This run uses the ASAP7 PDK with modified .lib files. The gates' delay, capacitance and power values were changed, so the results differ from those of the original ASAP7. The other PDK files (.lef, .gds, wire RC) are unchanged.

**src/rtl/nes_video_pkg.sv**
```systemverilog
// Shared VGA timing constants, RGB type and the 2C02 colour table for the scanout path.
package nes_video_pkg;

  typedef logic [11:0] rgb12_t;

  localparam logic [9:0] H_ACTIVE     = 10'd640;
  localparam logic [9:0] H_FP         = 10'd16;
  localparam logic [9:0] H_SYNC       = 10'd96;
  localparam logic [9:0] H_BP         = 10'd48;
  localparam logic [9:0] H_TOTAL      = H_ACTIVE + H_FP + H_SYNC + H_BP;
  localparam logic [9:0] H_SYNC_START = H_ACTIVE + H_FP;
  localparam logic [9:0] H_SYNC_END   = H_SYNC_START + H_SYNC;

  localparam logic [9:0] V_ACTIVE     = 10'd480;
  localparam logic [9:0] V_FP         = 10'd10;
  localparam logic [9:0] V_SYNC       = 10'd2;
  localparam logic [9:0] V_BP         = 10'd33;

  // 2C02 palette reduced to 4 bits per channel, index 0x00..0x3F
  localparam rgb12_t NES_PALETTE [0:63] = '{
    12'h777, 12'h218, 12'h00A, 12'h409, 12'h807, 12'hA01, 12'hA00, 12'h700,
    12'h420, 12'h040, 12'h050, 12'h031, 12'h135, 12'h000, 12'h000, 12'h000,
    12'hBBB, 12'h07E, 12'h23E, 12'h80F, 12'hB0B, 12'hE05, 12'hD20, 12'hC40,
    12'h870, 12'h090, 12'h0A0, 12'h093, 12'h088, 12'h000, 12'h000, 12'h000,
    12'hFFF, 12'h3BF, 12'h59F, 12'hA8F, 12'hF7F, 12'hF7B, 12'hF76, 12'hF93,
    12'hFB3, 12'h8D1, 12'h4D4, 12'h5F9, 12'h0ED, 12'h444, 12'h000, 12'h000,
    12'hFFF, 12'hAEF, 12'hCDF, 12'hDCF, 12'hFCF, 12'hFCD, 12'hFBB, 12'hFDA,
    12'hFEA, 12'hEFA, 12'hAFB, 12'hBFC, 12'h9FF, 12'hBBB, 12'h000, 12'h000
  };

endpackage

```
**src/rtl/nes_palette_rom.sv**
```systemverilog
// Registered NES colour lookup; forces black when the pixel is outside the picture.
module nes_palette_rom
  import nes_video_pkg::*;
(
  input  logic       sysclk,
  input  logic       reset,
  input  logic       pix_ce,
  input  logic       blank,
  input  logic [5:0] idx,
  output rgb12_t     rgb
);

  always_ff @(posedge sysclk) begin
    if (reset) begin
      rgb <= 12'h000;
    end else if (pix_ce) begin
      rgb <= blank ? 12'h000 : NES_PALETTE[idx];
    end
  end

endmodule

```
**src/rtl/nes_video_scanout.sv**
```systemverilog
// Frame-buffer reader and 640x480 VGA timing; each 256x240 source pixel shown 2x2, centred.
module nes_video_scanout
  import nes_video_pkg::*;
#(
  parameter logic [9:0] X_OFFSET = 10'd64,
  parameter logic       SYNC_POL = 1'b0,
  parameter logic [9:0] V_ACT    = V_ACTIVE,
  parameter logic [9:0] V_FRONT  = V_FP,
  parameter logic [9:0] V_PULSE  = V_SYNC,
  parameter logic [9:0] V_BACK   = V_BP
) (
  input  logic        sysclk,
  input  logic        reset,
  input  logic        pix_ce,
  output logic [15:0] fb_addr,
  output logic        fb_rd,
  input  logic [7:0]  fb_data,
  output logic        vga_hs,
  output logic        vga_vs,
  output logic        vga_de,
  output rgb12_t      vga_rgb,
  output logic        frame_start
);

  localparam logic [9:0] V_TOT    = V_ACT + V_FRONT + V_PULSE + V_BACK;
  localparam logic [9:0] VS_START = V_ACT + V_FRONT;
  localparam logic [9:0] VS_END   = VS_START + V_PULSE;
  localparam logic [9:0] X_END    = X_OFFSET + 10'd512;

  logic [9:0] h_cnt, v_cnt, hx_p0;
  logic       in_pic_p0, de_p0, hs_p0, vs_p0;
  logic       vld_p1, de_p1, hs_p1, vs_p1;
  logic       unused_bits;

  // Stage 0: raster counters and read-address generation
  always_ff @(posedge sysclk) begin
    if (reset) begin
      h_cnt <= '0;
      v_cnt <= '0;
    end else if (pix_ce) begin
      if (h_cnt == H_TOTAL - 10'd1) begin
        h_cnt <= '0;
        v_cnt <= (v_cnt == V_TOT - 10'd1) ? '0 : v_cnt + 10'd1;
      end else begin
        h_cnt <= h_cnt + 10'd1;
      end
    end
  end

  always_comb begin
    hx_p0     = h_cnt - X_OFFSET;
    in_pic_p0 = (h_cnt >= X_OFFSET) && (h_cnt < X_END) && (v_cnt < V_ACT);
    de_p0     = (h_cnt < H_ACTIVE) && (v_cnt < V_ACT);
    hs_p0     = (h_cnt >= H_SYNC_START && h_cnt < H_SYNC_END) ? SYNC_POL : ~SYNC_POL;
    vs_p0     = (v_cnt >= VS_START && v_cnt < VS_END) ? SYNC_POL : ~SYNC_POL;
  end

  // Dropping bit 0 of both coordinates doubles pixels and re-reads each line twice
  assign fb_addr     = in_pic_p0 ? {v_cnt[8:1], hx_p0[8:1]} : 16'h0000;
  assign fb_rd       = in_pic_p0 & pix_ce & ~reset;
  assign frame_start = pix_ce & ~reset & (h_cnt == '0) & (v_cnt == '0);

  assign unused_bits = ^{fb_data[7:6], hx_p0[9], hx_p0[0], v_cnt[9], v_cnt[0]};

  // Stage 1: the RAM's own output register holds fb_data; controls wait alongside it
  always_ff @(posedge sysclk) begin
    if (reset) begin
      vld_p1 <= 1'b0;
      de_p1  <= 1'b0;
      hs_p1  <= ~SYNC_POL;
      vs_p1  <= ~SYNC_POL;
    end else if (pix_ce) begin
      vld_p1 <= in_pic_p0;
      de_p1  <= de_p0;
      hs_p1  <= hs_p0;
      vs_p1  <= vs_p0;
    end
  end

  // Stage 2: palette lookup and output registers
  nes_palette_rom u_palette (
    .sysclk (sysclk),
    .reset  (reset),
    .pix_ce (pix_ce),
    .blank  (~vld_p1),
    .idx    (fb_data[5:0]),
    .rgb    (vga_rgb)
  );

  always_ff @(posedge sysclk) begin
    if (reset) begin
      vga_de <= 1'b0;
      vga_hs <= ~SYNC_POL;
      vga_vs <= ~SYNC_POL;
    end else if (pix_ce) begin
      vga_de <= de_p1;
      vga_hs <= hs_p1;
      vga_vs <= vs_p1;
    end
  end

endmodule

```
**config.mk**
```make
export PLATFORM = asap7
export DESIGN_NAME = nes_video_scanout
export DESIGN_NICKNAME = d
export VERILOG_FILES = /design/src/rtl/nes_video_pkg.sv /design/src/rtl/nes_palette_rom.sv /design/src/rtl/nes_video_scanout.sv
export SDC_FILE = /design/constraint.sdc
export NUM_CORES = 1
export LEC_CHECK = 0
export ABC_AREA = 0
export BC_NLDM_LIB_FILES = /design/modified/asap7sc7p5t_AO_RVT_FF_nldm_211120.lib /design/modified/asap7sc7p5t_INVBUF_RVT_FF_nldm_220122.lib /design/modified/asap7sc7p5t_OA_RVT_FF_nldm_211120.lib /design/modified/asap7sc7p5t_SIMPLE_RVT_FF_nldm_211120.lib /design/modified/asap7sc7p5t_SEQ_RVT_FF_nldm_220123.lib
export BUFFER_PORTS_ARGS = -buffer_cell BUFx4_ASAP7_75t_R
export CORE_ASPECT_RATIO = 1.2
export CORE_MARGIN = 1
export CORE_UTILIZATION = 30
export CORNER = BC
export CTS_CLUSTER_DIAMETER = 8
export DETAILED_ROUTE_END_ITERATION = 10
export SETUP_SLACK_MARGIN = 10.0
export SLEW_MARGIN = 20
export SYNTH_ARGS = -nofsm -noshare
export SYNTH_HDL_FRONTEND = slang
export SYNTH_SLANG_ARGS = --single-unit
export TNS_END_PERCENT = 20
```
**constraint.sdc**
```tcl
# times in ps, capacitances in fF
create_clock -name sysclk -period 190 [get_ports sysclk]
set_clock_uncertainty 20 [all_clocks]
set_input_delay 9.5 -clock sysclk [delete_from_list [all_inputs] [get_ports sysclk]]
set_output_delay 9.5 -clock sysclk [all_outputs]
set_load 1 [all_outputs]
```
**asap7_excerpts/config.mk**
```make
# Excerpt of asap7/config.mk
# The design's config.mk overrides what is set with ?=.
export DONT_USE_CELLS          = *x1p*_ASAP7* *xp*_ASAP7*
export DONT_USE_CELLS          += SDF* ICG*
export PLACE_DENSITY ?= 0.60
export MIN_ROUTING_LAYER       ?= M2
export MIN_CLK_ROUTING_LAYER   ?= M4
export MAX_ROUTING_LAYER       ?= M7
```
**asap7_excerpts/tech.lef**
```lef
# Excerpt of asap7/lef/asap7_tech_1x_201209.lef
LAYER M2
  TYPE ROUTING ;
  DIRECTION HORIZONTAL ;
  WIDTH 0.018 ;
  PITCH 0.045 0.036 ;
END M2
LAYER M3
  TYPE ROUTING ;
  DIRECTION VERTICAL ;
  PITCH 0.036 ;
  WIDTH 0.018 ;
END M3
LAYER M4
  TYPE ROUTING ;
  DIRECTION HORIZONTAL ;
  PITCH 0.048 ;
  WIDTH 0.024 ;
END M4
LAYER M5
  TYPE ROUTING ;
  DIRECTION VERTICAL ;
  PITCH 0.048 ;
  WIDTH 0.024 ;
END M5
LAYER M6
  TYPE ROUTING ;
  DIRECTION HORIZONTAL ;
  PITCH 0.064 ;
  WIDTH 0.032 ;
END M6
LAYER M7
  TYPE ROUTING ;
  DIRECTION VERTICAL ;
  PITCH 0.064 ;
  WIDTH 0.032 ;
  TYPE ROUTING ;
  DIRECTION VERTICAL ;
END M7
# Excerpt of asap7/lef/asap7sc7p5t_28_R_1x_220121a.lef
SITE asap7sc7p5t
  CLASS CORE ;
  SIZE 0.054 BY 0.270 ;
END asap7sc7p5t
```
**asap7_excerpts/setRC.tcl**
```tcl
# Excerpt of asap7/setRC.tcl
# Resistance in kohm and capacitance in fF, per um of wire. Final timing uses extracted values instead.
set_layer_rc -layer M2 -resistance 4.62311E-02 -capacitance 1.84542E-01
set_layer_rc -layer M3 -resistance 3.63251E-02 -capacitance 1.53955E-01
set_layer_rc -layer M4 -resistance 2.03083E-02 -capacitance 1.89434E-01
set_layer_rc -layer M5 -resistance 1.93005E-02 -capacitance 1.71593E-01
set_layer_rc -layer M6 -resistance 1.18619E-02 -capacitance 1.76146E-01
set_layer_rc -layer M7 -resistance 1.25311E-02 -capacitance 1.47030E-01
set_wire_rc -signal -resistance 3.23151E-02 -capacitance 1.73323E-01
set_wire_rc -clock -resistance 5.13971E-02 -capacitance 1.44549E-01
```
**asap7_excerpts/modified/cells.lib**
```liberty
/* modified .lib (not the original values) */
/* Excerpt of the modified library that the flow read. It holds, for a selection of cell families,
   the type with the most total area after synthesis of the first run. Some cells of the worst setup
   path after layout of the first run are included. Some of that path's arcs have their delay table,
   with only the index points near the path's slews and loads. Where several tables fit an arc's
   edges, the slowest sets its delay; tables that set no delay on this path are left out. The other
   tables are samples, cut to their first index points. All files have the units and conditions of
   the first. Other cells, attributes and tables are omitted. */
/* /design/modified/asap7sc7p5t_AO_RVT_FF_nldm_211120.lib (modified) */
library (asap7sc7p5t_AO_RVT_FF_nldm_211120) {
  delay_model : table_lookup;
  capacitive_load_unit (1,ff);
  leakage_power_unit : "1pW";
  time_unit : "1ps";
  voltage_unit : "1V";
  nom_voltage : 0.77;
  lu_table_template (delay_template_7x7_x1) {
    variable_1 : input_net_transition;
    variable_2 : total_output_net_capacitance;
  }
  power_lut_template (power_template_7x7_x1) {
    variable_1 : input_transition_time;
    variable_2 : total_output_net_capacitance;
  }
  cell (AO21x1_ASAP7_75t_R) {
    area : 0.08748;
    leakage_power () {
      value : 55.7703;
    }
    pin (Y) {
      direction : output;
      function : "(A1 * A2) + (B)";
      max_capacitance : 46.08;
      timing () {
        related_pin : "A1";
        timing_sense : positive_unate;
        timing_type : combinational;
        cell_rise (delay_template_7x7_x1) {
          index_1 ("5, 10, 20");
          index_2 ("0.72, 1.44, 2.88");
          values ( \
            "13.5361, 16.0332, 20.5059", \
            "14.4999, 17.0011, 21.4678", \
            "16.0956, 18.6426, 23.1569" \
          );
        }
      }
      internal_power () {
        related_pin : "B";
        when : "(!A1 * !A2)";
        rise_power (power_template_7x7_x1) {
          index_1 ("5, 10");
          index_2 ("0.72, 1.44");
          values ( \
            "0.0685097, 0.0717327", \
            "0.0652201, 0.0678722" \
          );
        }
      }
    }
    pin (A1) {
      direction : input;
      capacitance : 0.508407;
      rise_capacitance : 0.508407;
      fall_capacitance : 0.50151;
    }
    pin (A2) {
      direction : input;
      capacitance : 0.520022;
      rise_capacitance : 0.520022;
      fall_capacitance : 0.519881;
    }
    pin (B) {
      direction : input;
      capacitance : 0.52026;
      rise_capacitance : 0.513991;
      fall_capacitance : 0.52026;
    }
  }
}
/* /design/modified/asap7sc7p5t_INVBUF_RVT_FF_nldm_220122.lib (modified) */
library (asap7sc7p5t_INVBUF_RVT_FF_nldm_211120) {
  lu_table_template (delay_template_7x7_x1) {
    variable_1 : input_net_transition;
    variable_2 : total_output_net_capacitance;
  }
  cell (BUFx4f_ASAP7_75t_R) {
    area : 0.11664;
    pin (Y) {
      direction : output;
      function : "A";
      max_capacitance : 184.32;
      timing () {
        related_pin : "A";
        timing_sense : positive_unate;
        timing_type : combinational;
        cell_rise (delay_template_7x7_x1) {
          index_1 ("5, 10, 20, 40");
          index_2 ("2.88, 5.76, 11.52");
          values ( \
            "14.4407, 17.1701, 21.949", \
            "16.2347, 18.9201, 23.734", \
            "19.3208, 22.0135, 26.8063", \
            "23.4447, 26.2254, 31.1246" \
          );
        }
      }
    }
    pin (A) {
      direction : input;
      capacitance : 0.708468;
      rise_capacitance : 0.708468;
      fall_capacitance : 0.708104;
    }
  }
  cell (BUFx6f_ASAP7_75t_R) {
    area : 0.1458;
    leakage_power () {
      value : 300.07;
    }
    pin (Y) {
      direction : output;
      function : "A";
      max_capacitance : 184.32;
    }
    pin (A) {
      direction : input;
      capacitance : 0.866554;
      rise_capacitance : 0.866554;
      fall_capacitance : 0.864253;
    }
  }
  cell (INVx1_ASAP7_75t_R) {
    area : 0.04374;
    leakage_power () {
      value : 27.3976;
    }
    pin (Y) {
      direction : output;
      function : "!A";
      max_capacitance : 46.08;
      timing () {
        related_pin : "A";
        timing_sense : negative_unate;
        timing_type : combinational;
        cell_rise (delay_template_7x7_x1) {
          index_1 ("5, 10, 20");
          index_2 ("0.72, 1.44, 2.88");
          values ( \
            "5.40546, 7.46082, 11.4855", \
            "6.94372, 9.21103, 13.2176", \
            "9.12066, 12.1323, 16.878" \
          );
        }
      }
    }
    pin (A) {
      direction : input;
      capacitance : 0.55381;
      rise_capacitance : 0.553779;
      fall_capacitance : 0.55381;
    }
  }
}
/* /design/modified/asap7sc7p5t_OA_RVT_FF_nldm_211120.lib (modified) */
library (asap7sc7p5t_OA_RVT_FF_nldm_211120) {
  lu_table_template (delay_template_7x7_x1) {
    variable_1 : input_net_transition;
    variable_2 : total_output_net_capacitance;
  }
  cell (OAI21x1_ASAP7_75t_R) {
    area : 0.11664;
    leakage_power () {
      value : 65.018;
    }
    pin (Y) {
      direction : output;
      function : "(!A1 * !A2) + (!B)";
      max_capacitance : 46.08;
      timing () {
        related_pin : "A1";
        timing_sense : negative_unate;
        timing_type : combinational;
        cell_rise (delay_template_7x7_x1) {
          index_1 ("5, 10, 20");
          index_2 ("0.72, 1.44, 2.88");
          values ( \
            "5.26063, 6.58263, 9.14043", \
            "6.29937, 7.60063, 10.1663", \
            "8.03291, 9.64241, 12.3907" \
          );
        }
      }
    }
    pin (A1) {
      direction : input;
      capacitance : 0.817879;
      rise_capacitance : 0.817879;
      fall_capacitance : 0.808447;
    }
    pin (A2) {
      direction : input;
      capacitance : 0.712087;
      rise_capacitance : 0.711223;
      fall_capacitance : 0.712087;
    }
    pin (B) {
      direction : input;
      capacitance : 0.910067;
      rise_capacitance : 0.909658;
      fall_capacitance : 0.910067;
    }
  }
}
/* /design/modified/asap7sc7p5t_SIMPLE_RVT_FF_nldm_211120.lib (modified) */
library (asap7sc7p5t_SIMPLE_RVT_FF_nldm_250407) {
  lu_table_template (delay_template_7x7) {
    variable_1 : input_net_transition;
    variable_2 : total_output_net_capacitance;
  }
  power_lut_template (power_template_7x7) {
    variable_1 : input_transition_time;
    variable_2 : total_output_net_capacitance;
  }
  cell (AND3x1_ASAP7_75t_R) {
    area : 0.08748;
    cell_leakage_power : 72.865;
    leakage_power () {
      value : 72.865;
    }
    pin (Y) {
      direction : output;
      function : "(A * B * C)";
      max_capacitance : 46.08;
      timing () {
        related_pin : "C";
        timing_sense : positive_unate;
        timing_type : combinational;
        cell_fall (delay_template_7x7) {
          index_1 ("20, 40");
          index_2 ("0.72, 1.44, 2.88");
          values ( \
            "18.5305, 20.8312, 24.9718", \
            "23.2106, 25.5945, 29.8042" \
          );
        }
      }
    }
    pin (A) {
      direction : input;
      capacitance : 0.457325;
      rise_capacitance : 0.456695;
      fall_capacitance : 0.457325;
    }
    pin (B) {
      direction : input;
      capacitance : 0.428713;
      rise_capacitance : 0.428713;
      fall_capacitance : 0.420893;
    }
    pin (C) {
      direction : input;
      capacitance : 0.451792;
      rise_capacitance : 0.451792;
      fall_capacitance : 0.443435;
    }
  }
  cell (MAJx2_ASAP7_75t_R) {
    area : 0.13122;
    cell_leakage_power : 119.145;
    leakage_power () {
      value : 119.145;
    }
    pin (Y) {
      direction : output;
      function : "(A * B) + (A * C) + (B * C)";
      max_capacitance : 92.16;
      timing () {
        related_pin : "A";
        timing_sense : positive_unate;
        timing_type : combinational;
        cell_rise (delay_template_7x7) {
          index_1 ("5, 10, 20");
          index_2 ("1.44, 2.88");
          values ( \
            "13.3966, 15.4693", \
            "14.561, 16.6304", \
            "16.8642, 18.9274" \
          );
        }
      }
    }
    pin (A) {
      direction : input;
      capacitance : 0.481865;
      rise_capacitance : 0.481865;
      fall_capacitance : 0.481642;
    }
    pin (B) {
      direction : input;
      capacitance : 0.913011;
      rise_capacitance : 0.904944;
      fall_capacitance : 0.913011;
    }
    pin (C) {
      direction : input;
      capacitance : 0.786254;
      rise_capacitance : 0.784392;
      fall_capacitance : 0.786254;
    }
  }
  cell (NAND2x1_ASAP7_75t_R) {
    area : 0.08748;
    cell_leakage_power : 47.4648;
    leakage_power () {
      value : 47.4648;
    }
    pin (Y) {
      direction : output;
      function : "(!A) + (!B)";
      max_capacitance : 46.08;
      timing () {
        related_pin : "A";
        timing_sense : negative_unate;
        timing_type : combinational;
        cell_rise (delay_template_7x7) {
          index_1 ("5, 10, 20");
          index_2 ("0.72, 1.44");
          values ( \
            "7.83249, 9.85477", \
            "9.48792, 11.5223", \
            "12.4172, 14.8378" \
          );
        }
      }
    }
    pin (A) {
      direction : input;
      capacitance : 0.895553;
      rise_capacitance : 0.895553;
      fall_capacitance : 0.867607;
    }
    pin (B) {
      direction : input;
      capacitance : 0.896856;
      rise_capacitance : 0.89552;
      fall_capacitance : 0.896856;
    }
  }
  cell (NOR2x1_ASAP7_75t_R) {
    area : 0.08748;
    cell_leakage_power : 44.9554;
    leakage_power () {
      value : 44.9554;
    }
    pin (Y) {
      direction : output;
      function : "(!A * !B)";
      max_capacitance : 46.08;
      timing () {
        related_pin : "B";
        timing_sense : negative_unate;
        timing_type : combinational;
        cell_rise (delay_template_7x7) {
          index_1 ("10, 20");
          index_2 ("0.72, 1.44");
          values ( \
            "9.40896, 12.0705", \
            "11.672, 15.2352" \
          );
        }
      }
      internal_power () {
        related_pin : "B";
        rise_power (power_template_7x7) {
          index_1 ("5, 10, 20");
          index_2 ("0.72, 1.44, 2.88");
          values ( \
            "0.512844, 0.524696, 0.534228", \
            "0.499667, 0.509495, 0.522448", \
            "0.497338, 0.502325, 0.510586" \
          );
        }
      }
    }
    pin (A) {
      direction : input;
      capacitance : 0.795291;
      rise_capacitance : 0.768508;
      fall_capacitance : 0.795291;
    }
    pin (B) {
      direction : input;
      capacitance : 0.806059;
      rise_capacitance : 0.806059;
      fall_capacitance : 0.804628;
    }
  }
  cell (OR3x1_ASAP7_75t_R) {
    area : 0.08748;
    cell_leakage_power : 74.2628;
    leakage_power () {
      value : 74.2628;
    }
    pin (Y) {
      direction : output;
      function : "(A) + (B) + (C)";
      max_capacitance : 46.08;
      timing () {
        related_pin : "A";
        timing_sense : positive_unate;
        timing_type : combinational;
        cell_fall (delay_template_7x7) {
          index_1 ("5, 10, 20, 40");
          index_2 ("2.88, 5.76");
          values ( \
            "21.3423, 27.6942", \
            "22.3987, 28.7544", \
            "24.8467, 31.205", \
            "28.8461, 35.3333" \
          );
        }
      }
    }
    pin (A) {
      direction : input;
      capacitance : 0.542567;
      rise_capacitance : 0.542567;
      fall_capacitance : 0.541548;
    }
    pin (B) {
      direction : input;
      capacitance : 0.508945;
      rise_capacitance : 0.499212;
      fall_capacitance : 0.508945;
    }
    pin (C) {
      direction : input;
      capacitance : 0.536402;
      rise_capacitance : 0.525525;
      fall_capacitance : 0.536402;
    }
  }
  cell (XNOR2x1_ASAP7_75t_R) {
    area : 0.17496;
    pin (Y) {
      direction : output;
      function : "(A * B) + (!A * !B)";
      max_capacitance : 46.08;
      timing () {
        related_pin : "B";
        timing_sense : positive_unate;
        timing_type : combinational;
        when : "A";
        cell_fall (delay_template_7x7) {
          index_1 ("5, 10, 20, 40");
          index_2 ("0.72, 1.44, 2.88");
          values ( \
            "13.6943, 15.5589, 18.9484", \
            "15.4903, 17.3453, 20.7302", \
            "18.665, 20.5196, 23.906", \
            "23.2173, 25.1293, 28.5522" \
          );
        }
      }
    }
    pin (A) {
      direction : input;
      capacitance : 1.63078;
      rise_capacitance : 1.58748;
      fall_capacitance : 1.63078;
    }
    pin (B) {
      direction : input;
      capacitance : 1.64826;
      rise_capacitance : 1.6344;
      fall_capacitance : 1.64826;
    }
  }
  cell (XNOR2x2_ASAP7_75t_R) {
    area : 0.16038;
    cell_leakage_power : 126.579;
    leakage_power () {
      value : 126.579;
    }
    pin (Y) {
      direction : output;
      function : "(A * B) + (!A * !B)";
      max_capacitance : 92.16;
    }
    pin (A) {
      direction : input;
      capacitance : 1.04977;
      rise_capacitance : 1.04356;
      fall_capacitance : 1.04977;
    }
    pin (B) {
      direction : input;
      capacitance : 0.98391;
      rise_capacitance : 0.98391;
      fall_capacitance : 0.89067;
    }
  }
}
/* /design/modified/asap7sc7p5t_SEQ_RVT_FF_nldm_220123.lib (modified) */
library (asap7sc7p5t_SEQ_RVT_FF_nldm_220123) {
  lu_table_template (delay_template_7x7) {
    variable_1 : input_net_transition;
    variable_2 : total_output_net_capacitance;
  }
  power_lut_template (passive_power_template_7x1) {
    variable_1 : input_transition_time;
  }
  cell (DFFHQNx1_ASAP7_75t_R) {
    area : 0.2916;
    leakage_power () {
      value : 105.489;
    }
    pin (QN) {
      direction : output;
      function : "IQN";
      max_capacitance : 46.08;
      timing () {
        related_pin : "CLK";
        timing_sense : non_unate;
        timing_type : rising_edge;
        cell_fall (delay_template_7x7) {
          index_1 ("5, 10, 20");
          index_2 ("0.72, 1.44, 2.88");
          values ( \
            "27.7101, 30.7785, 35.7463", \
            "29.0216, 32.0927, 37.0617", \
            "31.3565, 34.4285, 39.3922" \
          );
        }
      }
    }
    pin (CLK) {
      direction : input;
      capacitance : 0.401948;
      rise_capacitance : 0.398436;
      fall_capacitance : 0.401948;
      internal_power () {
        when : "(!D * !QN)";
        fall_power (passive_power_template_7x1) {
          index_1 ("5, 10");
          values ( \
            "0.503657, 0.499592" \
          );
        }
      }
    }
    pin (D) {
      direction : input;
      capacitance : 0.478439;
      rise_capacitance : 0.478439;
      fall_capacitance : 0.476827;
    }
    ff (IQN,IQNN) {
      clocked_on : "CLK";
      next_state : "!D";
    }
  }
}
```
Results with the modified .lib:
Yosys cells after proc, flatten, opt, wreduce, memory -nomap -nowiden

Memories as Yosys holds them, arrays and structs flattened.
Cells that the tools add are included.

Register bits: 39
Bits in read-only memories: 768
Bits of input ports: 11
Memories kept: 1

$add $sub $neg: 3
Order comparisons: 9
Equality and inequality tests: 2
Mux-type cells: 8
Bitwise gates (word level): 7
Reductions and logical operators: 8

Memory list:

| memory           | depth | width | rd ports | clocked after Yosys merged registers in | wr ports | line                  | RTL |
|---|---|---|---|---|---|---|---|
| (name not given) | 64    | 12    | 1        | 0                                       | 0        | nes_palette_rom.sv:17 | `rgb <= blank ? 12'h000 : NES_PALETTE[idx];` |

Operator list:

| cell                  | number |
|---|---|
| $mux 12               | 3 |
| $lt 10x10->1 const B  | 3 |
| $add 10x1->10 const B | 2 |
| $eq 10x10->1 const B  | 2 |
| $logic_not 10->1      | 2 |
| $lt 10x9->1 const B   | 2 |
| $mux 10               | 2 |
| $mux 16               | 1 |
| $ge 10x10->1 const B  | 1 |
| $ge 10x7->1 const B   | 1 |
| $ge 10x9->1 const B   | 1 |
| $sub 9x7->9 const B   | 1 |
| $ge 7x7->1 const B    | 1 |
| $not 6->7             | 1 |
| $and 1x1->1           | 5 |
| $logic_and 1x1->1     | 5 |
| $mux 1                | 2 |
| $reduce_and 2->1      | 1 |
| $not 1->1             | 1 |

Longest topological paths before layout

Gate-level depths: netlist of the first run.

Depth in word-level cells: 5
Mapped depth: 8
Mapped depth without buffers: 5

Hierarchy

A second synthesis of the first run with hierarchy kept.

Cells, all modules: 399
Area total of the unflattened synthesis: 45.038 um^2

By module, submodules not included:

| module            | instances | cells an instance | area an instance (um^2) |
|---|---|---|---|
| nes_palette_rom   | 1         | 211               | 22.584 |
| nes_video_scanout | 1         | 188               | 22.453 |

Worst setup path after synthesis of the first run

OpenSTA, ideal clock, no wires.

Path kind: register to register
From: reg h_cnt[9]
To: reg v_cnt[6]
Setup time: 12.8 ps
Data arrival time: 163.2 ps
Data required time: 157.2 ps
Setup slack: -6.0 ps
Cell stages (with the launch flop): 8
Cells stage by stage: DFFHQNx1 BUFx6f NOR2x1 AND4x2 AND3x4 AND3x1 OA21x2 BUFx6f

Cells in the longest elaborated chain, start to end: 2

Ends and longest elaborated chain:

| item                              | line                    | RTL |
|---|---|---|
| from (decl)                       | nes_video_scanout.sv:30 | `logic [9:0] h_cnt, v_cnt, hx_p0;` |
| from (signal assigned)            | nes_video_scanout.sv:45 | `h_cnt <= h_cnt + 10'd1;` |
| $eq 10x10->1                      | nes_video_scanout.sv:41 | `if (h_cnt == H_TOTAL - 10'd1) begin` |
| $reduce_and 2->1 (no source line) | n/a                     |  |
| to (signal assigned)              | nes_video_scanout.sv:43 | `v_cnt <= (v_cnt == V_TOT - 10'd1) ? '0 : v_cnt + 10'd1;` |
| to (decl)                         | nes_video_scanout.sv:30 |  |

No other way between the ends.
A chain may end at the register's enable or synchronous reset.

Worst setup path after layout of the first run

From: reg h_cnt[7]
To: out fb_addr[2]

Cells in the longest elaborated chain, start to end: 4
Elaborated cells on any way between the ends: 5

Ends and longest elaborated chain:

| item                                               | line                    | RTL |
|---|---|---|
| $ge 10x7->1 / $lt 10x10->1 (equally long branches) | nes_video_scanout.sv:52 | `in_pic_p0 = (h_cnt >= X_OFFSET) && (h_cnt < X_END) && (v_cnt < V_ACT);` |
| $logic_and 1x1->1 * (2 in a row)                   | nes_video_scanout.sv:52 |  |
| $mux 16 *                                          | nes_video_scanout.sv:59 | `assign fb_addr = in_pic_p0 ? {v_cnt[8:1], hx_p0[8:1]} : 16'h0000;` |
| to (decl)                                          | nes_video_scanout.sv:15 | `output logic [15:0] fb_addr,` |

Every way passes the cells marked *; elsewhere a longest branch is shown, timed or not.

Cells and area after synthesis of the first run, for the excerpt's cell types

Instances and area:

| cell type                     | number | total area (um^2) |
|---|---|---|
| DFFHQNx1                      | 39     | 11.372 |
| AO21x1                        | 32     | 2.799 |
| NOR2x1                        | 32     | 2.799 |
| BUFx6f                        | 18     | 2.624 |
| NAND2x1                       | 22     | 1.925 |
| XNOR2x2                       | 12     | 1.925 |
| AND3x1                        | 20     | 1.750 |
| OR3x1                         | 18     | 1.575 |
| INVx1                         | 34     | 1.487 |
| OAI21x1                       | 11     | 1.283 |
| BUFx4f                        | 3      | 0.350 |
| MAJx2                         | 2      | 0.262 |
| XNOR2x1                       | 1      | 0.175 |
| types not in the excerpt (29) | 159    | 17.234 |
| all cells                     | 403    | 47.560 |

Cell delays on the worst setup path of the routed design of the first run

With extracted wires. A load is pins plus wire; the timer also models wire resistance, so a delay can differ from the table's value at that load.

Path kind: register to output
Clock arrival at the launching flip-flop: 47.2 ps

Arcs:

| cell type | timing arc | edge in and out | wire delay to the input (ps) | slew at the input (ps) | fanout | output load (fF) | arc delay (ps) | output arrival (ps) |
|---|---|---|---|---|---|---|---|---|
| DFFHQNx1  | CLK->QN    | rise->fall      | 0.0                          | 17.3                   | 3      | 2.50             | 37.3           | 84.5 |
| AND3x1    | C->Y       | fall->fall      | 0.3                          | 20.2                   | 1      | 1.83             | 21.9           | 106.7 |
| XNOR2x1   | B->Y       | fall->fall      | 0.1                          | 13.8                   | 1      | 0.79             | 16.9           | 123.7 |
| OR3x1     | A->Y       | fall->fall      | 0.1                          | 10.7                   | 3      | 2.89             | 22.5           | 146.3 |
| BUFx6f    | A->Y       | fall->fall      | 0.1                          | 16.8                   | 7      | 7.83             | 20.7           | 167.2 |
| NOR2x1    | B->Y       | fall->rise      | 1.0                          | 13.0                   | 1      | 0.75             | 10.2           | 178.4 |
| BUFx4f    | A->Y       | rise->rise      | 0.0                          | 12.5                   | 1      | 1.17             | 15.4           | 193.8 |

Data arrival time: 193.9 ps
Data required time: 160.5 ps
Setup slack: -33.4 ps

Results with the modified .lib:
==> Flow_metrics.wiki, run 1 <==
{| class="wikitable"
! Metric !! Value
|-
| Die width || 13.5 um
|-
| Combined area of all synthesized cells || about 48 sq um
|-
| M2 routed wirelength after detailed routing || between 300 and 400 um
|-
| Effective utilization at floorplan || a little under a third
|-
| Residual antenna-violating net count after detailed routing || 0
|-
| Power Dens Cells || 8990 nW/um^2
|-
| Worst EP arrival || between 150 and 200 ps
|-
| Clock Root Buffer || BUFx4_ASAP7_75t_R
|-
| RSZ-0062 raised after global routing || true
|-
| Pre-antenna DRT Iters || 4
|-
| Hold path startpoint || fb_data[1]
|-
| Per-instance average area after synthesis || 0.118 sq um
|-
| Antenna cell count || 0
|-
| Fraction of the mapped netlist area in compound gates || a little under a quarter
|-
| Clock buffer count from CTS || 5
|-
| Commonest cells after routing, fill and taps aside || BUFx3_ASAP7_75t_R (55), DFFHQNx1_ASAP7_75t_R (39), INVx1_ASAP7_75t_R (34)
|-
| Count of nets after finishing || between 400 and 500
|-
| CP startpoint || h_cnt[7]
|-
| Kind of start point of the critical path || flip-flop
|-
| Count of input and output buffers || 41
|-
| Path type of the worst min-delay path || input pin to flip-flop
|-
| Peak Freq || roughly 4.5 GHz
|-
| Final Cycle Share || 118%
|-
| Pin count of the biggest net entering global routing || 20
|-
| Relative slew slack || between 80% and 90%
|-
| Global-route usage over all layers || 6.37%
|-
| H-tree depth || 2
|-
| Via count of the first global-routing pass || 3,669
|-
| Worst setup path category || flip-flop to primary output
|-
| Setup violations, final || 26
|-
| Layout area overhead || 22.7%
|-
| Post-synthesis sequential area ratio || 23.9%
|-
| Final count of pins violating max slew || 0
|-
| Reg-to-reg startpoint || h_cnt[8]
|-
| Final instance area || approximately 58 sq um
|-
| Number of synthesized register bits || 39
|-
| Total wire length || roughly 1100 um
|-
| DR WL/cell || 1.86 um
|-
| CP max FO || 7
|-
| Share of layout cells above drive strength 1 || 44.5%
|-
| Violations in the final reports || negative setup slack
|-
| Min Clock Period, post-route || between 200 and 250 ps
|-
| Outcome || complete, but fails checks
|-
| DRC errors left || 0
|-
| CTS tree || built
|-
| Die ar. || 213 sq um
|-
| CP endpoint kind || primary output
|-
| I/O pin count || 44
|-
| Commonest register cell after synthesis || DFFHQNx1_ASAP7_75t_R
|-
| Max-cap violation count || 0
|-
| Area leader, netlist || DFFHQNx1_ASAP7_75t_R
|-
| Max stage delay on crit path || 37 ps
|-
| Overall overflow remaining after global route || 0
|-
| Pleak || roughly 0.042 uW
|-
| Number of core rows || 50
|-
| Max rail drop VDD || 2340 uV
|-
| Sink Count || 39
|-
| Final count of hold timing violations || 0
|-
| Cell with the largest stage delay on the worst path || DFFHQNx1_ASAP7_75t_R
|-
| Worst Tran Pin Value || 60.1 ps
|-
| Most common cell after layout, fill and taps aside || BUFx3_ASAP7_75t_R
|-
| Fraction of registers with async set or reset after synthesis || 0%
|-
| Clock Pin Slew Worst Setup and Hold Paths || 19 ps
|-
| Number of DRC markers in iteration 0 || 106
|-
| Die height || roughly 16 um
|-
| Clock network latency to the later pin of the worst-skew pair || just under 50 ps
|-
| Post-synthesis net count || 414
|-
| Via-to-Cell Ratio || 6.62
|-
| Most area-consuming cells after synthesis || DFFHQNx1_ASAP7_75t_R (24%), AO21x1_ASAP7_75t_R (5.9%), NOR2x1_ASAP7_75t_R (5.9%)
|-
| Number of different library cells in the post-synthesis netlist || 42
|-
| Adder and majority cell fraction of the synthesized area || less than 1%
|-
| Number of placed instances with taps included || between 500 and 600
|-
| Xor/xnor cell area share of the yosys netlist || 5.43%
|-
| Post-synth top area share || a little under a quarter
|-
| Largest buffer count on any clock path || 2
|-
| YS warnings || 1
|-
| Area share of and/or/nand/nor cells after synthesis || about a third
|-
| Routed wl M3 || about 580 um
|-
| Total length of routed M4 wires || 78 um
|-
| HPWL reported at the end of detailed placement || just under 800 um
|-
| Routability Congestion || 0.517
|-
| Via count || ~3,800
|-
| Non-filler cells, final || between 500 and 600
|-
| Combinational family with the most area after synthesis || simple AND/OR/NAND/NOR gates
|-
| Global-route wire length before repair || roughly 1800 um
|-
| Worst Path Required || 161 ps
|-
| Post-place instance area || between 50 and 60 sq um
|-
| Sequence of cells on the critical path || AND3x1 -> XNOR2x1 -> OR3x1 -> BUFx6f -> NOR2x1 -> BUFx4f
|-
| Setup slack after layout || -33.4 ps
|-
| Count of mapped cells out of synthesis || between 400 and 500
|-
| Placeable core region || ~150 sq um
|}
## synthesized netlist by cell type, drive strengths merged, types with 5 or more instances
library cell,instances
AND2,26
AND3,22
AND4,16
AO21,32
AO221,8
AO32,15
AOI21,5
BUF,55
DFFHQN,39
INV,37
NAND2,22
NOR2,35
OA21,6
OA211,5
OAI21,11
OR2,8
OR3,18
OR4,7
XNOR2,13
## power breakdown
part	switching (uW)	internal [uW]	leakage (uW)
registers	1.49	214	0.00438
clock network	92.0	85.5	0.000656
logic	68.1	63.2	0.0367
## worst max-delay path: cells and delay by family, from the launching register on
| kind | cells | cell delay, ps |
|---|---|---|
| buffers and inverters | 2 | 36 |
| DFF | 1 | 37 |
| xor gates and xnor gates | 1 | 17 |
| and+or+nand+nor | 3 | 55 |
## stage by stage
step	power (uW)	hold WS (ps)	setup TNS, ps	util (%)	setup WS (ps)
global placement	348	6.70	0	35.1	0.203
detailed placement	349	6.85	-0.384	35.1	-0.384
global route	545	0.367	-800	37.8	-42.7
CTS	529	0.114	-585	37.7	-33.4
finish	525	3.22	-597	37.8	-33.4
floorplan	331	5.73	-12.6	-	-4.25
## cell families after synthesis
kind of cell	count (synthesis)
adders and majority gates	2
and+or+nand+nor	159
AOI/OAI and AO/OA	95
buffers and inverters	92
DFF	39
xor gates and xnor gates	16
## registers in the layout, summed over array words and instances (netlist names)
register and cells:
u_palette.rgb 12, h_cnt 10, vld_p1 1, vga_vs 1, hs_p1 1, vga_de 1
vs_p1 1, v_cnt 10, de_p1 1, vga_hs 1
## final timing paths
| check | end | slack [ps] | cells after the start |
|---|---|---|---|
| worst min register to register | u_palette.rgb[4] | 7 | 1 |
| worst min-delay path | u_palette.rgb[6] | 3 | 3 |
| worst max register to register | v_cnt[4] | -7 | 6 |
| worst max-delay path | fb_addr[2] | -33 | 6 |
## per-layer routing
| layer | vias to the layer above | part of all wire, % | track usage (%) |
|---|---|---|---|
| M7 | - | 0 | 0 |
| M6 | 0 | 0 | 0 |
| M5 | 0 | 2.1 | 1.60 |
| M3 | 202 | 54 | 13.9 |
| M4 | 27 | 7.3 | 1.56 |
| M2 | 2068 | 37 | 13.7 |
| M1 | 1534 | - | - |
## repair_timing
| item | CTS | global route |
|---|---|---|
| pin swaps | 17 | 9 |
| hold buffers | 13 | 0 |
| setup buffers | 12 | 0 |
| setup endpoints to repair | 26 | 31 |
| hold endpoints to repair | 23 | 0 |
| gates resized for setup | 40 | 1 |
| cloned | 1 | 0 |
## cell type report
cell class / count / area, sq um
Clock buffer: 6 / 0.656
Timing Repair Buffer: 123 / 12.4
Fill cell: 783 / 96.2
Inverter: 37 / 1.69
Clock inverter: 2 / 0.131
Tap cell: 100 / 2.92
Sequential cell: 39 / 11.4
Multi-Input combinational cell: 272 / 29.2
No activity file was read; power rests on OpenSTA's default activity.
==> run 2, diff against run 1 <==
--- a/config.mk
+++ b/config.mk
@@ -10,10 +10,11 @@
 export BUFFER_PORTS_ARGS = -buffer_cell BUFx4_ASAP7_75t_R
 export CORE_ASPECT_RATIO = 1.2
 export CORE_MARGIN = 1
-export CORE_UTILIZATION = 30
+export CORE_UTILIZATION = 49
 export CORNER = BC
 export CTS_CLUSTER_DIAMETER = 8
 export DETAILED_ROUTE_END_ITERATION = 10
+export PLACE_DENSITY_LB_ADDON = 0.15
 export SETUP_SLACK_MARGIN = 10.0
 export SLEW_MARGIN = 20
 export SYNTH_ARGS = -nofsm -noshare
Results with the modified .lib:
==> run 2 against run 1 <==
- core utilization up 23 points
- worst setup slack worse by 0.49 ps
- combinational power is essentially flat
- final cell count is 4.1% lower
- sequential share of layout area rose by 0.43 points
- the flow still finishes with violations (negative setup slack)
- global-route usage is 2.5 points higher
- critical path type unchanged
- power decreased by 6.4%
- register-to-register slack worse by 3 ps
- sequential power hardly changed
- count of clock-buffer cells in the layout stayed put
- clock power decreased by 18%
==> Flow_metrics.wiki, run 2 (synthesis results as in run 1) <==
{| class="wikitable"
! Metric !! Value
|-
| Number of fill cells || approximately 550
|-
| Pin count of the biggest net entering global routing || 22
|-
| DRC errors left || 0
|-
| Depth of the worst hold-timing path || 4
|-
| Count of input and output buffers || between 40 and 50
|-
| Routability Congestion || 0.543
|-
| Total wire length || between 1000 and 1500 um
|-
| CP max FO || 8
|-
| Total chip power || slightly below 500 uW
|-
| DR WL/cell || roughly 1.8 um
|-
| Die width || about 11 um
|-
| Number of DRC markers in iteration 0 || between 100 and 150
|-
| Effective utilization at floorplan || approximately 50%
|-
| Setup slack after layout || -33.9 ps
|-
| Relative slew slack || 81.6%
|-
| Worst setup path category || flip-flop to primary output
|-
| Pre-antenna DRT Iters || 2
|-
| Net Switching || 158 uW
|-
| Cell internal power dissipation || roughly 330 uW
|-
| Switching part of the total || around a third
|-
| Layout area overhead || 20.0%
|-
| RSZ-0062 raised after global routing || true
|-
| Count of nets after finishing || about 490
|-
| Max-cap violation count || 0
|-
| Placeable core region || 94.4 sq um
|-
| I/O pin count || 44
|-
| End point of the most critical hold path || u_palette.rgb[3]
|-
| Setup slack, reg-to-reg || -10 ps
|-
| Global-route usage over all layers || 8.92%
|-
| Via count || 3,778
|-
| Overall overflow remaining after global route || 0
|-
| Clock Pin Slew Worst Setup and Hold Paths || ~27 ps
|-
| Register with the highest flop count || u_palette.rgb
|-
| CTS tree || built
|-
| CP endpoint kind || primary output
|-
| Worst Tran Pin Value || roughly 59 ps
|-
| H-tree depth || 2
|-
| Violations in the final reports || negative setup slack
|-
| Via count of the first global-routing pass || 3,479
|-
| Peak Freq || around 4.5 GHz
|-
| Utilization after layout || between 60% and 70%
|-
| Largest buffer count on any clock path || 2
|-
| M2 layer usage reported by global route || a little under a fifth
|-
| Setup violations, final || 28
|-
| Critical register-to-register path endpoint || v_cnt[4]
|-
| Depth of the worst register-to-register path || 6
|-
| Power Dens Cells || between 8000 and 9000 nW/um^2
|-
| Reg-to-reg startpoint || h_cnt[8]
|-
| Antenna cell count || 0
|-
| Clock network fraction of total power || 29.8%
|-
| Residual antenna-violating net count after detailed routing || 0
|-
| Final count of hold timing violations || 0
|-
| Worst EP arrival || between 150 and 200 ps
|-
| Max rail drop VDD || 2510 uV
|-
| Worst Path Required || around 160 ps
|-
| Pleak || slightly above 0.04 uW
|-
| Flip-flop count of the largest register, all copies and words added || 12
|-
| Largest registers || u_palette.rgb: 12 flops, h_cnt: 10 flops, v_cnt: 10 flops
|-
| Die height || around 13 um
|-
| Outcome || complete, but fails checks
|-
| Register share of total power || between 40 and 50%
|-
| Die ar. || about 140 sq um
|-
| Kind of start point of the critical path || flip-flop
|-
| Commonest cells after routing, fill and taps aside || BUFx3_ASAP7_75t_R (58), DFFHQNx1_ASAP7_75t_R (39), INVx1_ASAP7_75t_R (34)
|-
| Path type of the worst min-delay path || input pin to flip-flop
|-
| Final count of pins violating max slew || 0
|-
| Clock Root Buffer || BUFx2_ASAP7_75t_R
|-
| Final Cycle Share || 118%
|-
| M3 Use GR || approximately a fifth
|-
| Global-route layer with the greatest usage || M3
|-
| Post-Place Worst Slack || -1.50 ps
|-
| Via-to-Cell Ratio || 6.81
|-
| Clock buffer count from CTS || 5
|-
| Part of the power in combinational logic || around a quarter
|-
| Global-route wire length before repair || about 1600 um
|-
| Min Clock Period, post-route || approximately 220 ps
|-
| Hold path startpoint || fb_data[3]
|-
| Clock network latency to the later pin of the worst-skew pair || 43 ps
|-
| Share of layout cells above drive strength 1 || between 40 and 50%
|-
| Sink Count || 39
|-
| Most common cell after layout, fill and taps aside || BUFx3_ASAP7_75t_R
|-
| HPWL reported at the end of detailed placement || roughly 770 um
|-
| Routing usage on M4 || 1.70%
|-
| Number of core rows || 39
|}
[run 2: cell types whose count changed in the layout (fill, tap and decap cells not counted), moves of 3 or more]
cell	delta
BUFx2_ASAP7_75t_R	+5
BUFx3_ASAP7_75t_R	+3
BUFx4_ASAP7_75t_R	-5
BUFx6f_ASAP7_75t_R	-6
[run 2: power groups by stage]
stage	Sequential [uW]	Clock, uW	Combinational, uW
2_1_floorplan	224	0	107
4_1_cts	216	149	128
6_report	216	146	129
3_3_place_gp	224	0	123
3_5_place_dp	224	0	123
5_1_grt	216	158	136
[run 2: cell type report]
type	instances	area (sq um)	share of cell area, %
repair buffers	121	11.9	20.8
flip-flops and latches	39	11.4	19.9
clock buffers	6	0.510	0.894
multi-input cells	272	29.2	51.2
inverters	37	1.69	2.96
clock inverters	2	0.131	0.230
well taps	78	2.27	3.98
[run 2: how the worst max path moves through the flow]
| stage | start | cells past startpoint | to | slack [ps] |
|---|---|---|---|---|
| after floorplan | h_cnt[3] | 8 | v_cnt[6] | -4 |
| after global placement | h_cnt[3] | 5 | v_cnt[5] | -0.008 |
| after detailed placement | h_cnt[3] | 6 | v_cnt[0] | -1 |
| after CTS | h_cnt[7] | 6 | fb_addr[8] | -36 |
| after global routing | h_cnt[7] | 6 | fb_addr[15] | -41 |
| final | h_cnt[7] | 6 | fb_addr[15] | -34 |
[run 2: per-layer routing]
metal | vias to the layer above | wire length, um
M1 | 1530 | -
M2 | 2069 | 360
M3 | 154 | 566
M4 | 25 | 57
M5 | 0 | 23
M6 | 0 | 0
M7 | - | 0
[run 2: per-stage QoR]
stage,cell area [sq um],hold slack [ps],TNS (ps),instances
2_1_floorplan,47.6,5.73,-12.6,403
3_3_place_gp,53.2,7.10,-0.00805,520
3_5_place_dp,53.2,7.05,-2.26,520
4_1_cts,56.5,0.0986,-616,550
5_1_grt,57.1,0.477,-747,555
6_report,57.1,2.96,-596,555
[run 2: worst max-delay path: stages (launching register included)]
cell                  delay, ps
DFFHQNx1_ASAP7_75t_R         39
AND3x1_ASAP7_75t_R           27
XNOR2x1_ASAP7_75t_R          18
OR3x1_ASAP7_75t_R            16
BUFx6f_ASAP7_75t_R           21
NOR2x1_ASAP7_75t_R           13
BUFx4f_ASAP7_75t_R           17
[run 2: what timing repair did]
| action | CTS | global route |
|---|---|---|
| endpoints found under the hold margin | 23 | 1 |
| gates cloned | 1 | 0 |
| endpoints found under the setup margin | 31 | 31 |
| pin swaps | 10 | 13 |
| setup buffers | 9 | 4 |
| gates resized for setup | 36 | 4 |
| hold buffers | 12 | 1 |
==> run 3, diff against run 2 <==
--- a/config.mk
+++ b/config.mk
@@ -15,6 +15,7 @@
 export CTS_CLUSTER_DIAMETER = 8
 export DETAILED_ROUTE_END_ITERATION = 10
 export PLACE_DENSITY_LB_ADDON = 0.15
+export REMOVE_ABC_BUFFERS = 1
 export SETUP_SLACK_MARGIN = 10.0
 export SLEW_MARGIN = 20
 export SYNTH_ARGS = -nofsm -noshare
Results with the modified .lib:
==> run 3 against run 2 <==
- the flow still finishes with violations (negative setup slack)
- worst hold slack improved by 0.13 ps
- wire length rose by 0.69%
- count of clock-buffer cells in the layout did not move
- fmax fell by 0.38%
- worst setup slack got worse by 0.86 ps
- cell area rose by 1.3%
- first-iteration DRC count fell by 9.8%
- non-clock buffer count rose by 2
- final cell count rose by 0.36%
- power fell by 0.62%
- sequential power barely moved
==> Flow_metrics.wiki, run 3 (synthesis results as in run 1) <==
{| class="wikitable"
! Metric !! Value
|-
| Cell internal power dissipation || 330 uW
|-
| Clock Root Buffer || BUFx2_ASAP7_75t_R
|-
| Max stage delay on crit path || about 37 ps
|-
| Clock Pin Slew Worst Setup and Hold Paths || between 20 and 30 ps
|-
| Register share of total power || around 44%
|-
| Depth of the worst register-to-register path || 6
|-
| Clock network fraction of total power || ~29%
|-
| Die ar. || around 140 sq um
|-
| Largest registers || u_palette.rgb: 12 flops, h_cnt: 10 flops, v_cnt: 10 flops
|-
| Reg-to-reg startpoint || h_cnt[7]
|-
| Final count of hold timing violations || 0
|-
| Count of nets after finishing || between 400 and 500
|-
| Cell with the largest stage delay on the worst path || DFFHQNx1_ASAP7_75t_R
|-
| Number of core rows || 39
|-
| Most common cell after layout, fill and taps aside || BUFx3_ASAP7_75t_R
|-
| Via count || around 3,700
|-
| Register with the highest flop count || u_palette.rgb
|-
| Cell with the most instances on the worst path || BUFx6f_ASAP7_75t_R
|-
| Layout area overhead || 21.6%
|-
| Number of DRC markers in iteration 0 || about 120
|-
| Effective utilization at floorplan || around half
|-
| Pre-antenna DRT Iters || 3
|-
| Hold path startpoint || reset
|-
| Placeable core region || 94.4 sq um
|-
| Flip-flop count of the largest register, all copies and words added || 12
|-
| Final instance area || 57.8 sq um
|-
| Switching part of the total || ~32%
|-
| Overall overflow remaining after global route || 0
|-
| Global-route usage over all layers || 9.11%
|-
| Post-route worst hold slack || roughly 3 ps
|-
| Final Cycle Share || 118%
|-
| Violations in the final reports || negative setup slack
|-
| Peak Freq || 4.45 GHz
|-
| Clock network latency to the later pin of the worst-skew pair || 43 ps
|-
| Setup violations, final || 28
|-
| Depth of the worst hold-timing path || 5
|-
| CTS tree || built
|-
| Worst setup path category || flip-flop to primary output
|-
| Max-cap violation count || 0
|-
| Total wire length || 1020 um
|-
| Total chip power || around 490 uW
|-
| Power Dens Cells || between 8000 and 9000 nW/um^2
|-
| Die height || around 13 um
|-
| HPWL reported at the end of detailed placement || about 770 um
|-
| Worst Path Required || ~160 ps
|-
| Die width || approximately 11 um
|-
| Part of the power in combinational logic || 27.0%
|-
| Max rail drop VDD || 2680 uV
|-
| CP endpoint kind || primary output
|-
| Routed wl M3 || 584 um
|-
| Kind of start point of the critical path || flip-flop
|-
| Pin count of the biggest net entering global routing || 18
|-
| Post-place instance area || ~54 sq um
|-
| DRC errors left || 0
|-
| Share of layout cells above drive strength 1 || ~45%
|-
| RSZ-0062 raised after global routing || true
|-
| Commonest cells after routing, fill and taps aside || BUFx3_ASAP7_75t_R (59), DFFHQNx1_ASAP7_75t_R (39), INVx1_ASAP7_75t_R (33)
|-
| Worst EP arrival || 195 ps
|-
| Routability Congestion || ~0.55
|-
| Count of input and output buffers || between 40 and 50
|-
| Total length of routed M4 wires || about 50 um
|-
| Global-route wire length before repair || roughly 1700 um
|-
| Path type of the worst min-delay path || input pin to flip-flop
|-
| Largest buffer count on any clock path || 2
|-
| Net Switching || 158 uW
|-
| Via count of the first global-routing pass || 3,602
|-
| CP startpoint || v_cnt[8]
|-
| H-tree depth || 2
|-
| I/O pin count || between 40 and 50
|-
| Setup slack after layout || -34.7 ps
|-
| Final count of pins violating max slew || 0
|-
| Pleak || 0.0420 uW
|-
| Sequence of cells on the critical path || BUFx6f -> OR4x1 -> INVx2 -> OR3x1 -> BUFx6f -> NOR2x2 -> BUFx6f
|-
| Residual antenna-violating net count after detailed routing || 0
|-
| Sink Count || 39
|-
| DR WL/cell || between 1.5 and 2 um
|-
| M2 routed wirelength after detailed routing || between 300 and 400 um
|-
| CP max FO || 7
|-
| Relative slew slack || between 80 and 90%
|-
| Min Clock Period, post-route || 225 ps
|-
| Antenna cell count || 0
|-
| Outcome || complete, but fails checks
|-
| Number of fill cells || roughly 550
|-
| Via-to-Cell Ratio || slightly below 7
|-
| Clock buffer count from CTS || 5
|-
| Worst Tran Pin Value || between 50 and 60 ps
|}
-- run 3: timing repair --
item / in CTS / in global routing
cloned: 1 / 0
pin swaps: 16 / 5
gates resized for setup: 43 / 5
setup buffers: 13 / 2
endpoints found under the hold margin: 22 / 0
hold buffers: 9 / 0
setup endpoints to repair: 30 / 32
-- run 3: metal layers --
metal  vias up  share of wire, %  track usage, %
M7           -                 0               0
M6           0                 0               0
M5           0               2.3            2.44
M4          27               4.8            1.53
M3         147                57            21.3
M2        2040                35            18.4
M1        1534                 -               -
-- run 3: worst paths after layout --
| path | endpoint | slack, ps |
|---|---|---|
| worst max-delay path | fb_addr[1] | -35 |
| worst max register to register | v_cnt[4] | -12 |
| worst min register to register | u_palette.rgb[4] | 7 |
| worst min-delay path | v_cnt[6] | 3 |
-- run 3: area by class of cell --
cell class              count  area, sq um  area share [%]
clock buffers               6        0.467           0.807
clock inverters             2        0.146           0.252
inverters                  37         1.71            2.95
multi-input cells         272         29.4            50.8
flip-flops and latches     39         11.4            19.7
well taps                  78         2.27            3.93
repair buffers            123         12.5            21.6
-- run 3: power by group through the flow --
stage	Clock (uW)	Combinational, uW	Sequential, uW
after floorplan	0	67.6	226
after global placement	0	126	224
after detailed placement	0	126	224
after CTS	143	131	216
after global routing	151	138	216
final	141	132	216
-- run 3: critical path, delay by kind of cell, from the launching register on --
kind	cells	cell delay [ps]
buffers and inverters	4	61
AND/OR/NAND/NOR	3	51
flip-flops	1	37
-- run 3: per-stage QoR --
| step | setup TNS [ps] | setup WS (ps) | utilization [%] | cells |
|---|---|---|---|---|
| final | -613 | -34.7 | 61.2 | 557 |
| after global routing | -832 | -43.9 | 61.2 | 557 |
| after CTS | -606 | -35.7 | 60.8 | 555 |
| after detailed placement | 0 | 0.520 | 56.9 | 524 |
| after global placement | 0 | 1.16 | 56.9 | 524 |
| after floorplan | -41.4 | -12.4 | - | 348 |
